`src/rtl/apb_cmd_master_if.sv`:
```
// APB bus bundle between the command master and an APB slave.
// The master drives address, control and write data; the slave answers with
// read data, ready and error status.
interface apb_cmd_master_if #(
    parameter int ADDR_WIDTH = 32,
    parameter int DATA_WIDTH = 32
);
    logic [ADDR_WIDTH-1:0] paddr;
    logic                  psel;
    logic                  penable;
    logic                  pwrite;
    logic [DATA_WIDTH-1:0] pwdata;
    logic [DATA_WIDTH-1:0] prdata;
    logic                  pready;
    logic                  pslverr;

    modport master (
        output paddr, psel, penable, pwrite, pwdata,
        input  prdata, pready, pslverr
    );

    modport slave (
        input  paddr, psel, penable, pwrite, pwdata,
        output prdata, pready, pslverr
    );
endinterface

```
`src/rtl/apb_cmd_master.sv`:
```
// APB-side command master.
// Pops {pwrite,paddr,pwdata} words from a show-ahead command fifo and runs one
// APB transfer (IDLE -> SETUP -> ACCESS) per command. Read completions push
// {err,prdata} into the response fifo; writes push nothing. A wait-state
// counter forces an error termination when the slave stalls too long, and a
// saturating counter tracks all error terminations.
module apb_cmd_master #(
    parameter int ADDR_WIDTH     = 32,
    parameter int DATA_WIDTH     = 32,
    parameter int TIMEOUT_CYCLES = 16,
    parameter int ERR_CNT_WIDTH  = 8
) (
    input  logic                           rclk,
    input  logic                           reset,
    input  logic [ADDR_WIDTH+DATA_WIDTH:0] cmd_rdata,
    input  logic                           cmd_empty,
    output logic                           cmd_ren,
    output logic [DATA_WIDTH:0]            rsp_wdata,
    input  logic                           rsp_full,
    output logic                           rsp_wen,
    apb_cmd_master_if.master               apb,
    output logic                           busy,
    output logic [ERR_CNT_WIDTH-1:0]       err_count
);

    // Counter only has to reach TIMEOUT_CYCLES-1; keep at least one bit when
    // the timeout is disabled so the declaration stays legal.
    localparam int CNT_W = (TIMEOUT_CYCLES > 1) ? $clog2(TIMEOUT_CYCLES) : 1;
    localparam logic [CNT_W-1:0] TIMEOUT_LAST = CNT_W'(TIMEOUT_CYCLES - 1);
    localparam logic             TIMEOUT_EN   = (TIMEOUT_CYCLES != 0);

    typedef enum logic [1:0] {
        IDLE   = 2'd0,
        SETUP  = 2'd1,
        ACCESS = 2'd2
    } state_t;

    state_t                  state;
    logic [ADDR_WIDTH-1:0]   paddr_q;
    logic [DATA_WIDTH-1:0]   pwdata_q;
    logic                    pwrite_q;
    logic                    psel_q;
    logic                    penable_q;
    logic [CNT_W-1:0]        wait_cnt;
    logic [ERR_CNT_WIDTH-1:0] err_count_q;

    logic                    cmd_pwrite;
    logic [ADDR_WIDTH-1:0]   cmd_paddr;
    logic [DATA_WIDTH-1:0]   cmd_pwdata;
    logic                    issue;
    logic                    timeout_hit;
    logic                    done;
    logic                    xfer_err;

    assign cmd_pwrite = cmd_rdata[ADDR_WIDTH+DATA_WIDTH];
    assign cmd_paddr  = cmd_rdata[ADDR_WIDTH+DATA_WIDTH-1:DATA_WIDTH];
    assign cmd_pwdata = cmd_rdata[DATA_WIDTH-1:0];

    // A read only issues when the response fifo has a free slot; since this
    // block is its only writer, that slot stays reserved until completion.
    // Reset gates the pop so a command is never consumed on a reset edge.
    assign issue = !reset && (state == IDLE) && !cmd_empty && (cmd_pwrite || !rsp_full);

    assign timeout_hit = TIMEOUT_EN && !apb.pready && (wait_cnt == TIMEOUT_LAST);
    assign done        = (state == ACCESS) && (apb.pready || timeout_hit);
    assign xfer_err    = apb.pready ? apb.pslverr : 1'b1;

    assign cmd_ren   = issue;
    assign rsp_wen   = !reset && done && !pwrite_q;
    assign busy      = (state != IDLE);
    assign err_count = err_count_q;

    assign apb.paddr   = paddr_q;
    assign apb.psel    = psel_q;
    assign apb.penable = penable_q;
    assign apb.pwrite  = pwrite_q;
    assign apb.pwdata  = pwdata_q;

    // Response word: error flag plus read data, data forced to zero on timeout.
    always_comb begin
        rsp_wdata = '0;
        if (rsp_wen) begin
            rsp_wdata = {xfer_err, (apb.pready ? apb.prdata : {DATA_WIDTH{1'b0}})};
        end
    end

    // Transfer FSM with registered APB outputs, wait counter and error count.
    always_ff @(posedge rclk) begin
        if (reset) begin
            state       <= IDLE;
            paddr_q     <= '0;
            pwdata_q    <= '0;
            pwrite_q    <= 1'b0;
            psel_q      <= 1'b0;
            penable_q   <= 1'b0;
            wait_cnt    <= '0;
            err_count_q <= '0;
        end else begin
            case (state)
                IDLE: begin
                    if (issue) begin
                        paddr_q   <= cmd_paddr;
                        pwrite_q  <= cmd_pwrite;
                        pwdata_q  <= cmd_pwrite ? cmd_pwdata : '0;
                        psel_q    <= 1'b1;
                        penable_q <= 1'b0;
                        state     <= SETUP;
                    end
                end
                SETUP: begin
                    penable_q <= 1'b1;
                    wait_cnt  <= '0;
                    state     <= ACCESS;
                end
                ACCESS: begin
                    if (done) begin
                        psel_q    <= 1'b0;
                        penable_q <= 1'b0;
                        pwdata_q  <= '0;
                        state     <= IDLE;
                        if (xfer_err && (err_count_q != {ERR_CNT_WIDTH{1'b1}})) begin
                            err_count_q <= err_count_q + ERR_CNT_WIDTH'(1);
                        end
                    end else begin
                        wait_cnt <= wait_cnt + CNT_W'(1);
                    end
                end
                default: begin
                    state <= IDLE;
                end
            endcase
        end
    end

endmodule

```
`src/flat_wrapper.sv`:
```
// flat-port wrapper written by rule: the top's interface ports become plain ports
module apb_cmd_master_flat 
#(
    parameter int ADDR_WIDTH     = 32,
    parameter int DATA_WIDTH     = 32,
    parameter int TIMEOUT_CYCLES = 16,
    parameter int ERR_CNT_WIDTH  = 8
)
  (rclk, reset, cmd_rdata, cmd_empty, cmd_ren, rsp_wdata, rsp_full, rsp_wen, busy, err_count, apb_paddr, apb_psel, apb_penable, apb_pwrite, apb_pwdata, apb_prdata, apb_pready, apb_pslverr);
  apb_cmd_master_if #(.ADDR_WIDTH(ADDR_WIDTH), .DATA_WIDTH(DATA_WIDTH)) apb_i ();
  input  logic rclk;
  input  logic reset;
  input  logic [ADDR_WIDTH+DATA_WIDTH:0] cmd_rdata;
  input  logic cmd_empty;
  output logic cmd_ren;
  output logic [DATA_WIDTH:0] rsp_wdata;
  input  logic rsp_full;
  output logic rsp_wen;
  output logic busy;
  output logic [ERR_CNT_WIDTH-1:0] err_count;
  output wire logic [$bits(apb_i.paddr)-1:0] apb_paddr;
  output wire logic [$bits(apb_i.psel)-1:0] apb_psel;
  output wire logic [$bits(apb_i.penable)-1:0] apb_penable;
  output wire logic [$bits(apb_i.pwrite)-1:0] apb_pwrite;
  output wire logic [$bits(apb_i.pwdata)-1:0] apb_pwdata;
  input wire logic [$bits(apb_i.prdata)-1:0] apb_prdata;
  input wire logic [$bits(apb_i.pready)-1:0] apb_pready;
  input wire logic [$bits(apb_i.pslverr)-1:0] apb_pslverr;
  assign apb_paddr = apb_i.paddr;
  assign apb_psel = apb_i.psel;
  assign apb_penable = apb_i.penable;
  assign apb_pwrite = apb_i.pwrite;
  assign apb_pwdata = apb_i.pwdata;
  assign apb_i.prdata = apb_prdata;
  assign apb_i.pready = apb_pready;
  assign apb_i.pslverr = apb_pslverr;
  apb_cmd_master #(.ADDR_WIDTH(ADDR_WIDTH), .DATA_WIDTH(DATA_WIDTH), .TIMEOUT_CYCLES(TIMEOUT_CYCLES), .ERR_CNT_WIDTH(ERR_CNT_WIDTH)) u_core (.rclk(rclk), .reset(reset), .cmd_rdata(cmd_rdata), .cmd_empty(cmd_empty), .cmd_ren(cmd_ren), .rsp_wdata(rsp_wdata), .rsp_full(rsp_full), .rsp_wen(rsp_wen), .apb(apb_i), .busy(busy), .err_count(err_count));
endmodule
```
`config.mk`:
```
export PLATFORM = ihp-sg13g2
export DESIGN_NAME = apb_cmd_master_flat
export DESIGN_NICKNAME = d
export VERILOG_FILES = /design/src/rtl/apb_cmd_master_if.sv /design/src/rtl/apb_cmd_master.sv /design/src/flat_wrapper.sv
export SDC_FILE = /design/constraint.sdc
export NUM_CORES = 1
export LEC_CHECK = 0
export BUFFER_PORTS_ARGS = -buffer_cell sg13g2_buf_4
export CORE_MARGIN = 24
export CORE_UTILIZATION = 37
export CTS_CLUSTER_DIAMETER = 120
export CTS_CLUSTER_SIZE = 5
export DETAILED_ROUTE_END_ITERATION = 10
export PLACE_DENSITY = 0.63
export REMOVE_ABC_BUFFERS = 1
export SYNTH_ARGS = -nofsm -noshare
export SYNTH_HDL_FRONTEND = slang
export SYNTH_SLANG_ARGS = --single-unit
```
`constraint.sdc`:
```
create_clock -name rclk -period 3.6 [get_ports rclk]
set_input_delay 0.54 -clock rclk [delete_from_list [all_inputs] [get_ports rclk]]
set_output_delay 0.54 -clock rclk [all_outputs]
set_load 0.02 [all_outputs]
```
==> metrics list, run 1 <==
* Outcome: finished with violations
- The final reports fail on fanout limit.
- In this run the cell area measured after placement is 11070 um2.
* Final critical delay including setup and external delays: around 2.2 ns
- The clock tree synthesis step divided the H-tree into 4 levels.
* Post-cts resize count: 0
- Largest vdd supply drop: 4.931 mV
- The tree built by TritonCTS fans out to 81 sinks.
- Pin placement for this block handled 214 I/O pins.
* Placeable core area: 19140 um2
* Series of cell instances along the critical path: nor2b_1 -> and3_1 -> buf_1 -> buf_1 -> and2_1 -> buf_4
- The critical path in this run is classified as reg -> out.
- The clock arrives with 0.003989 ns of skew.
* WL Metal2: 10280 um
- After detailed routing, the total wire length is 20030 um.
* Distinct cell type count after synthesis: 25
- Among all stages on the critical path, the largest delay is contributed by sg13g2_nor2b_1.
- Number of clock buffers inserted by TritonCTS: 17
- Slew at the pin with the worst max-slew slack: about 0.37 ns
- Final non-filler cell total: ~760
- The worst setup path is launched from a flip-flop.
- Mean instance size in the synthesized netlist: between 15 and 20 um2
- Fmax: 0.4465 GHz
- Area delta synth->final: 62.18%
- The worst setup path is captured at an output port.
* HPWL after DPL: 17100 um
- Number of antenna violations at the first check in global routing: 0
- Largest incremental delay on the critical path: slightly above 0.3 ns
- Yosys warning total: 1
- The cell that appears most often on the critical path is sg13g2_buf_1.
- The tree is rooted in a sg13g2_buf_8.
- Synthesis inferred 81 register bits.
- Final critical-path share of the clock period: 62.21%
- In the global route stage, overall resource usage came out at 7.543%.
- Placed insts: 730
* Arrival time of data at the critical path endpoint: 1.70 ns
* Post-synthesis cell count: between 400 and 500
* DRC marker count from the first detailed-route iteration: around 110
* Unrepaired setup endpoints after global routing: no
- After detailed routing, the average wire length per cell comes to 26.28 um.
- The initial utilization of the core area, before any placement, comes to a little under two fifths.
- For this run, global-route usage on Metal4 was measured as 0%.
* Total number of vias: ~3.7k
* Placer Congestion: 0.6195
- R2r setup slk: 1.64 ns
- 0 antenna diodes ended up in the layout.
* Max-fanout violation count: 1
* Metal3 global-route usage: roughly 13%
* Power density cells: 210.8 nW/um2
* Worst hold path type: reg -> reg
* Residual DRC: 0
- Capture endpoint of the worst hold path: u_core.apb.paddr[2]$_SDFFE_PP0P_
- Dividing the detail-routed via count by the number of cells gives 4.843.
- Clock insertion delay at the later pin of the skew report: roughly 0.29 ns
- Max FO, Critical Path: 8
- The endpoint identified for the worst register-to-register timing path is u_core.apb.paddr[5]$_SDFFE_PP0P_.
- In this run the post-CTS setup repair buffer count came out at 0.
- After clock tree synthesis, the clock-pin slew on the worst setup and hold paths is 0.03 ns.
* IO buf count: ~210
* Vert. Die Dim: around 190 um
* Reported max-cap violation count: 0
* Final design area excluding fillers: 11900 um2
- Final hold violation count: 0
- Total number of tap cells: 0
- Cells fill 62.19% of the core in the end.
- In this run the cell area of the synthesized design comes to 7339 um2.
- CTS tree: built
* Via count of the first global-routing pass: 3973
- Entering global routing, the biggest net connects 17 pins.
* Die Outline Area: roughly 36000 um2
- Counting cells, the worst reg-to-reg path comes to 10.
- The first global-routing pass estimated about 29000 um of wire.
- Hold buffers post-CTS: 0
- Die width: ~190 um
- After synthesis, flip-flops and latches occupy 54.07% of the total area.
- Max transition margin: 85.12%
- In the detailed route, the total length drawn on Metal4 is 154 um.
- The startpoint identified for the worst register-to-register timing path is u_core.state[0]$_SDFFE_PP0P_.
- Along the worst hold path, the cell count comes to 2.
* Start point of the worst hold path: u_core.apb.paddr[2]$_SDFFE_PP0P_
- Leakage power figure: 550.7 nW
* Iteration count of the initial detailed-routing pass: 4
* Busiest layer in global routing: Metal2
* Final Setup Violations: 0
- Routed Metal3 length: 9594 um
- No sink is reached through more buffers than the 2 on the longest clock path.
- In this run the core area contains 36 standard-cell rows.
* GRT overflow: 0
* Layout Nets: 852
* Post-route ant nets: 0
- Metal2 layer usage reported by global route: about 18%
* Post-synth top flop: sg13g2_dfrbpq_1
* Critical Path RT: 3.06 ns
- After routing, the total negative slack on setup checks comes to 0 ns.
- The number of max-slew violations in the final report is 0.
* Fraction of final layout cells with drive strength greater than 1: 30.31%
## cell type report
cell class                      count  area (um2)
Inverter                           10       54.43
Tie cell                           81       587.9
Clock inverter                     15       81.65
Multi-Input combinational cell    309        3108
Timing Repair Buffer              249        3353
Clock buffer                       17       749.3
Sequential cell                    81        3968
Fill cell                        1008        7236
## kinds of logic after synthesis
group	count (synthesis)	share of synthesized area, %
multiplexers	35	8.653
AND/OR/NAND/NOR	224	27.17
other	1	0.09889
flip-flops	81	54.07
buffers and inverters	37	3.486
AO/OA/AOI/OAI	50	6.526
## state kept, by name (all words and copies together), names as in the netlist
register and count:
u_core.wait_cnt 4, u_core.state 2, u_core.apb.paddr 32, u_core.apb.psel 1, u_core.err_count 8, u_core.apb.pwrite 1
u_core.apb.pwdata 32, u_core.apb.penable 1
## Yosys cell counts (3+ instances only)
library cell | n | area share, %
sg13g2_o21ai_1 | 38 | 4.7
sg13g2_nor2_1 | 12 | 1.2
sg13g2_nor3_1 | 7 | 0.87
sg13g2_nand4_1 | 5 | 0.74
sg13g2_nor4_1 | 4 | 0.59
sg13g2_buf_2 | 3 | 0.37
sg13g2_dfrbpq_1 | 81 | 54
sg13g2_buf_1 | 24 | 2.4
sg13g2_mux2_1 | 35 | 8.7
sg13g2_and2_1 | 70 | 8.7
sg13g2_inv_1 | 10 | 0.74
sg13g2_nand2b_1 | 37 | 4.6
sg13g2_a21oi_1 | 6 | 0.74
sg13g2_nor2b_1 | 41 | 5.1
sg13g2_a221oi_1 | 3 | 0.59
sg13g2_nand3_1 | 3 | 0.37
sg13g2_nand2_1 | 38 | 3.8
## layer usage
| metal | part of all wire (%) | vias up |
|---|---|---|
| Metal3 | 48 | 43 |
| Metal4 | 0.77 | 0 |
| Metal2 | 51 | 1597 |
| Metal1 | - | 2050 |
| Metal5 | 0 | - |
## worst max-delay path by stage
stage / start / endpoint / slack [ns]
2_1_floorplan: reset / u_core.apb.pwdata[0]$_SDFFE_PP0P_ / 0.24
3_3_place_gp: reset / u_core.apb.paddr[26]$_SDFFE_PP0P_ / 1.38
3_5_place_dp: reset / u_core.apb.paddr[5]$_SDFFE_PP0P_ / 1.24
4_1_cts: u_core.state[1]$_SDFFE_PP0P_ / rsp_wdata[14] / 1.33
5_1_grt: u_core.state[1]$_SDFFE_PP0P_ / rsp_wdata[1] / 1.19
6_report: u_core.state[1]$_SDFFE_PP0P_ / rsp_wdata[9] / 1.36
## power by group
part           internal, W  switching, W
Combinational     0.000138      0.000106
Clock             0.000677      0.000302
Sequential         0.00127     0.0000151
Total              0.00208      0.000424
## cells in the final DEF (no fill, tap or decap), types with 12 or more instances in the layout
cell and instances:
sg13g2_buf_4 213, sg13g2_dfrbpq_1 81, sg13g2_tiehi 81, sg13g2_and2_1 70
sg13g2_nor2b_1 41, sg13g2_nand2_1 38, sg13g2_o21ai_1 38, sg13g2_nand2b_1 37
sg13g2_buf_1 36, sg13g2_mux2_1 35, sg13g2_inv_1 25, sg13g2_buf_16 16
sg13g2_nor2_1 12
## worst max-delay path: cells and delay by family (launching register included)
family	cells	cell delay, ns
simple gates	3	0.70
buf+inv	3	0.43
flops	1	0.27
## through the flow
step | hold WS, ns | total power [W] | setup WS [ns]
2_1_floorplan | 0.2876 | 0.001396 | 0.2378
3_3_place_gp | 0.2908 | 0.001540 | 1.377
3_5_place_dp | 0.2949 | 0.001542 | 1.238
4_1_cts | 0.3066 | 0.002535 | 1.330
5_1_grt | 0.3121 | 0.002591 | 1.192
6_report | 0.2983 | 0.002509 | 1.360
Power figures use the tool's default switching activity.
==> run 2, diff against run 1 <==
- PLACE_DENSITY: 0.63 -> 0.66
- clock period: 3.6 -> 2 ns (I/O delays scaled with it)
==> metrics list, run 2 (same netlist as run 1, synthesis figures left out) <==
- HPWL after DPL: 17250 um (+0.89%)
- The H-tree depth reported by CTS came to 4 (unchanged).
- Placeable core area: 19140 um2 (unchanged)
* Commonest non-fill, non-tap cells in the layout: sg13g2_buf_4, sg13g2_dfrbpq_1, sg13g2_tiehi
- Traced cell by cell, the critical path runs through nor2b_2 -> and3_1 -> buf_1 -> buf_1 -> and2_1 -> buf_4.
- The number of inserted filler cells in the final layout was 993 (-1.5%).
* Hold buffers post-CTS: 0 (unchanged)
* Number of clock buffers inserted by TritonCTS: 17 (unchanged)
* Worst setup EP type: output port
* Arrival time of data at the critical path endpoint: 1.49 ns (-0.21 ns)
- Ports placed on the boundary: 214 (unchanged)
* Clock transition at the registers of the reported paths: 0.03 ns (about the same)
* Reported max-cap violation count: 0 (unchanged)
- The DRC marker count from the first detailed-route iteration came to 113 (+0.89%).
- Final design area excluding fillers: 11960 um2 (+0.49%)
* Slew at the pin with the worst max-slew slack: 0.4163 ns (+0.04307 ns)
* Slew Limit Fails: 0 (unchanged)
- The setup slack of the most critical reg-to-reg path came to 0.55 ns (-1.09 ns).
* Residual DRC: 0 (unchanged)
- Die Outline Area: 35660 um2 (unchanged)
- The max-fanout violation count is 1 (unchanged).
- The static leakage was 550.2 nW (about the same).
* Placer Congestion: 0.6367 (+2.8%)
- Clock Path Buffers: 2 (unchanged)
- The worst max-slew margin expressed relative to the limit was 83.40% (-1.7 points).
- Area delta synth->final: 62.97%
- TritonCTS built the clock tree.
* Max FO, Critical Path: 8 (unchanged)
- Total number of vias: 3756 (+1.8%)
- The maximum single-stage delay on the critical path came to 0.25 ns (-0.06 ns).
- Vias per cell: 4.884 (+0.86%)
- Critical Path RT: 1.70 ns (-1.36 ns)
- The number of buffers inserted by port buffering was 213 (unchanged).
- Clock insertion delay at the later pin of the skew report: 0.29 ns (about the same)
- The floorplan row count came to 36 (unchanged).
- Vert. Die Dim: 188.8 um (unchanged)
* Post-route ant nets: 0 (unchanged)
- The routed wire length was 20120 um (+0.45%).
- The number of antenna violations at the first check in global routing is 0 (unchanged).
* Total cell area at the placement stage: 11110 um2 (+0.36%)
- Number of inserted diodes: 0 (unchanged)
- Layout Nets: 859 (+0.82%)
* Class of the most critical setup path: reg -> out
- Cell at the root of the clock tree: sg13g2_buf_8
- Aggregate negative setup slack: 0 ns (unchanged)
* Initial core utilization: 38.35% (unchanged)
- The count of final setup violators was 0 (unchanged).
- In the finished design, the share of the clock period the worst path needs comes to 89.39%.
- The maximum vdd ir drop is 7.850 mV (+59%).
- The final worst clock skew was 0.001622 ns (-0.002367 ns).
* CP max-delay cell: sg13g2_dfrbpq_1
- Setup repair after global routing left no endpoint under its margin.
- The worst setup slack after layout was 0.2123 ns (-1.148 ns).
- Most numerous cell on the critical path: sg13g2_buf_1
* Overall power: 0.004522 W (+80%)
- Routed len/inst: 26.16 um (-0.46%)
* Global-route wire length before repair: 30360 um (+2.9%)
- Fmax: 0.5594 GHz
- The worst setup slack after placement was 0.3110 ns (-0.9271 ns).
- Maximum number of pins on one net before global-route repair: 17 (unchanged)
- The overall routing resource usage is 7.730% (+0.19 points).
* Total number of clock tree sinks: 81 (unchanged)
- The horizontal die dimension was 188.8 um (unchanged).
* Kind of start point of the critical path: flip-flop
* Outcome: finished with violations
- Leading cell type in the layout, fill and taps excluded: sg13g2_buf_4
* GRT overflow: 0 (unchanged)
* Failing checks: fanout limit
- The power density over the cells is 378.0 nW/um2 (+79%).
- The via count of the first global-routing pass is 4131 (+4.0%).
- Iteration count of the initial detailed-routing pass: 4 (unchanged)
* Total number of tap cells: 0 (unchanged)
- The fraction of final layout cells with drive strength greater than 1 is 30.43% (+0.11 points).
- The final hold violation count came to 0 (unchanged).
- Final critical delay including setup and external delays: 1.788 ns
- The min-delay analysis places its worst path in the category in -> reg.
## run 2: cell count changes in the layout (fill, tap and decap cells not counted)
| cell | previous run | this run |
|---|---|---|
| sg13g2_buf_1 | 36 | 41 |
| sg13g2_buf_2 | 0 | 2 |
| sg13g2_nor2b_1 | 41 | 40 |
| sg13g2_nor2b_2 | 0 | 1 |
## run 2: area by class of cell
type	count	area [um2]	area share, %
Clock buffer	17	749.3	6.265
Clock inverter	15	81.65	0.6826
Inverter	10	54.43	0.4551
Multi-Input combinational cell	309	3112	26.02
Sequential cell	81	3968	33.18
Tie cell	81	587.9	4.915
Timing Repair Buffer	256	3407	28.49
## run 2: critical path, delay by kind of cell (launching register included)
family | cells | cell delay, ns
simple gates | 3 | 0.50
buf+inv | 3 | 0.44
flops | 1 | 0.25
## run 2: worst paths after layout
| path | cells past startpoint | start | to |
|---|---|---|---|
| setup / recovery | 6 | u_core.state[1]$_SDFFE_PP0P_ | rsp_wdata[10] |
| hold / removal | 2 | cmd_empty | u_core.state[0]$_SDFFE_PP0P_ |
| setup reg to reg | 6 | u_core.state[0]$_SDFFE_PP0P_ | u_core.apb.pwdata[16]$_SDFFE_PP0P_ |
| hold reg to reg | 2 | u_core.apb.paddr[25]$_SDFFE_PP0P_ | u_core.apb.paddr[25]$_SDFFE_PP0P_ |
## run 2: repair_timing
| action | 4_1_cts | 5_1_grt |
|---|---|---|
| setup buffers | 0 | 2 |
| hold endpoints to repair | 0 | 0 |
| gates resized for setup | 1 | 0 |
| pin swaps | 0 | 0 |
| setup endpoints to repair | 7 | 8 |
## run 2: per-layer routing
layer   up-vias  track usage [%]  wire length, um
Metal5        -                0                0
Metal4        0                0              132
Metal3       30            13.13             9715
Metal2     1665            18.32            10270
Metal1     2061                -                -
## run 2: metrics by stage
stage               hold WS (ns)  instances  utilization (%)
floorplan                 0.2876        481                -
global placement          0.2913        734            58.02
detailed placement        0.2935        735            58.06
CTS                       0.1416        767            62.42
global route              0.1336        769            62.50
finish                    0.1593        769            62.50
## run 2: power breakdown
part           switching (W)  internal, W
sequential         0.0000287      0.00229
combinational       0.000192     0.000252
clock               0.000545      0.00122
total               0.000766      0.00376
==> run 3, diff against run 2 <==
- CORE_MARGIN: 24 -> 20
- GPL_TIMING_DRIVEN: not set -> 0
==> metrics list, run 3 (same netlist as run 1, synthesis figures left out) <==
- Outcome: finished with violations
- The final reports fail on fanout limit.
- Layout Nets: 861 (+0.23%)
- The highest net fanout along the worst path is 8 (unchanged).
* Reg2reg start: u_core.state[0]$_SDFFE_PP0P_
- The depth of the worst register-to-register path is 8 (+2).
- The horizontal die dimension came to 180.8 um (-4.2%).
- The reported max-cap violation count came to 0 (unchanged).
- The number of buffers inserted by port buffering was 213 (unchanged).
- The number of inserted filler cells in the final layout was 998 (+0.50%).
- Post-route ant nets: 0 (unchanged)
- The core area is 19140 um2 (unchanged).
- CP Launch Point: u_core.state[1]$_SDFFE_PP0P_
- Number of clock buffers inserted by TritonCTS: 17 (unchanged)
* Multi-input logic area: 3112 um2 (unchanged)
- The H-tree depth reported by CTS came to 4 (unchanged).
- Max-fanout violation count: 1 (unchanged)
- Global-route wire length before repair: 28700 um (-5.5%)
- The number of diodes added for antenna fixing came to 0 (unchanged).
* Leakage power figure: 546.6 nW (-0.64%)
* Clock transition at the registers of the reported paths: 0.03 ns (about the same)
- Clock insertion delay at the later pin of the skew report: 0.29 ns (about the same)
* Hold buffers post-CTS: 0 (unchanged)
- Worst-case setup margin in the final layout: 0.1217 ns (-0.09054 ns)
- Placed insts: 736 (+0.14%)
- Unrepaired setup endpoints after global routing: no
- Final core area utilization: 62.65% (+0.15 points)
* Power density cells: 376.9 nW/um2 (-0.30%)
- The detailed-router iteration count before antenna repair came to 4 (unchanged).
* Final hold violation count: 0 (unchanged)
* CTS tree: built
- The number of placed I/O pins was 214 (unchanged).
* Class of the most critical setup path: reg -> out
- The routed wire length was 19450 um (-3.3%).
- In this run the worst hold path is classified as in -> reg.
- Worst setup EP type: output port
- The total negative slack for setup checks was 0 ns (unchanged).
- The number of remaining DRC errors came to 0 (unchanged).
* Placer Congestion: 0.6460 (+1.5%)
- Register cell area after layout: 3968 um2 (unchanged)
- The worst max-slew margin expressed relative to the limit came to 87.17% (+3.8 points).
- The count of final setup violators was 0 (unchanged).
- The number of max-slew violations in the final report came to 0 (unchanged).
- GRT overflow: 0 (unchanged)
- The maximum number of pins on one net before global-route repair came to 17 (unchanged).
- Fmax: 0.5324 GHz (-4.8%)
* Std-Cell Rows: 36 (unchanged)
- CTS placed an instance of sg13g2_buf_8 at the clock tree root.
- Final worst hold slack: 0.1511 ns (-0.008120 ns)
- The setup slack of the most critical reg-to-reg path was 0.36 ns (-0.19 ns).
- Capturing instance or port of the critical path: rsp_wdata[31]
* Final non-filler cell total: 771 (+0.26%)
- Slew at the pin with the worst max-slew slack: 0.3217 ns (-0.09458 ns)
- Final critical-path share of the clock period: 93.91% (+4.5 points)
* Largest vdd supply drop: 8.870 mV (+13%)
- Vias per cell: 4.755 (-2.6%)
- Total number of tap cells: 0 (unchanged)
- Commonest non-fill, non-tap cells in the layout: sg13g2_buf_4, sg13g2_dfrbpq_1, sg13g2_tiehi
- Via count of the first global-routing pass: 3947 (-4.5%)
- The initial cell density of the core came to 38.35% (unchanged).
- The library cell used most frequently in the layout, excluding fill and tap cells, is sg13g2_buf_4.
- The full die area came to 32700 um2 (-8.3%).
* Fraction of final layout cells with drive strength greater than 1: 31.00% (+0.57 points)
- Placement Setup Slack: -0.5456 ns (-0.8566 ns)
- Total number of vias: 3666 (-2.4%)
* Number of antenna violations at the first check in global routing: 0 (unchanged)
* HPWL after DPL: 16460 um (-4.6%)
- Area delta synth->final: 63.36%
* Critical Path RT: 1.70 ns (about the same)
- The overall routing resource usage is 7.942% (+0.21 points).
* Kind of start point of the critical path: flip-flop
* Arrival time of data at the critical path endpoint: 1.58 ns (+0.09 ns)
* Final critical delay including setup and external delays: 1.878 ns (+0.09054 ns)
- The height of the chip is 180.8 um (-4.2%).
* Routed len/inst: 25.22 um (-3.6%)
- Total number of clock tree sinks: 81 (unchanged)
- DRC marker count from the first detailed-route iteration: 112 (-0.88%)
* Destination of the worst register-to-register timing path: u_core.apb.pwdata[16]$_SDFFE_PP0P_
- The final worst clock skew is 0.004336 ns (+0.002714 ns).
* Clock Path Buffers: 2 (unchanged)
==> run 3: changes by cell type in the layout (fill, tap and decap cells not counted) <==
cell,before,now
sg13g2_buf_2,2,6
sg13g2_buf_1,41,38
sg13g2_buf_4,213,214
==> run 3: timing repair <==
| action | in CTS | in global routing |
|---|---|---|
| setup endpoints to repair | 24 | 32 |
| pin swaps | 0 | 0 |
| gates resized for setup | 4 | 5 |
| setup buffers | 0 | 4 |
| cloned | 0 | 0 |
==> run 3: area by class of cell <==
class,instances,area share [%]
clock buffers,17,6.250
tie cells,81,4.903
inverters,10,0.4540
repair buffers,258,28.66
flip-flops and latches,81,33.10
clock inverters,15,0.6810
multi-input cells,309,25.95
==> run 3: metal layers <==
metal / track usage (%) / vias up / wire length [um]
Metal1: - / 2062 / -
Metal2: 19.54 / 1558 / 10310
Metal3: 12.95 / 46 / 8912
Metal4: 0 / 0 / 227
Metal5: 0 / - / 0
==> run 3: worst min-delay path by stage <==
stage                                        end                         startpoint  slack, ns  cells past startpoint
6_report            u_core.state[0]$_SDFFE_PP0P_                          cmd_empty       0.15                      2
5_1_grt             u_core.state[0]$_SDFFE_PP0P_                          cmd_empty       0.13                      2
4_1_cts             u_core.state[0]$_SDFFE_PP0P_                          cmd_empty       0.14                      2
3_5_place_dp    u_core.apb.paddr[0]$_SDFFE_PP0P_   u_core.apb.paddr[0]$_SDFFE_PP0P_       0.30                      2
3_3_place_gp   u_core.apb.paddr[25]$_SDFFE_PP0P_  u_core.apb.paddr[25]$_SDFFE_PP0P_       0.29                      2
2_1_floorplan    u_core.wait_cnt[3]$_SDFFE_PP0P_    u_core.wait_cnt[3]$_SDFFE_PP0P_       0.29                      2
==> run 3: through the flow <==
stage          area, um2  total power (W)
2_1_floorplan       7718         0.002512
3_3_place_gp       10810         0.002765
3_5_place_dp       11120         0.002780
4_1_cts            11960         0.004555
5_1_grt            11990         0.004652
6_report           11990         0.004519
==> run 3: worst max-delay path, stage by stage (launching register included) <==
cell and delay, ns:
sg13g2_dfrbpq_1 0.25, sg13g2_nor2b_2 0.21, sg13g2_and3_1 0.16, sg13g2_buf_1 0.13, sg13g2_buf_1 0.17, sg13g2_buf_2 0.15, sg13g2_and2_1 0.11, sg13g2_buf_4 0.10
==> run 3: power breakdown <==
| group | switching, W | internal [W] | total, W |
|---|---|---|---|
| combinational | 0.000194 | 0.000253 | 0.000447 |
| sequential | 0.0000277 | 0.00229 | 0.00231 |
| clock | 0.000540 | 0.00122 | 0.00176 |
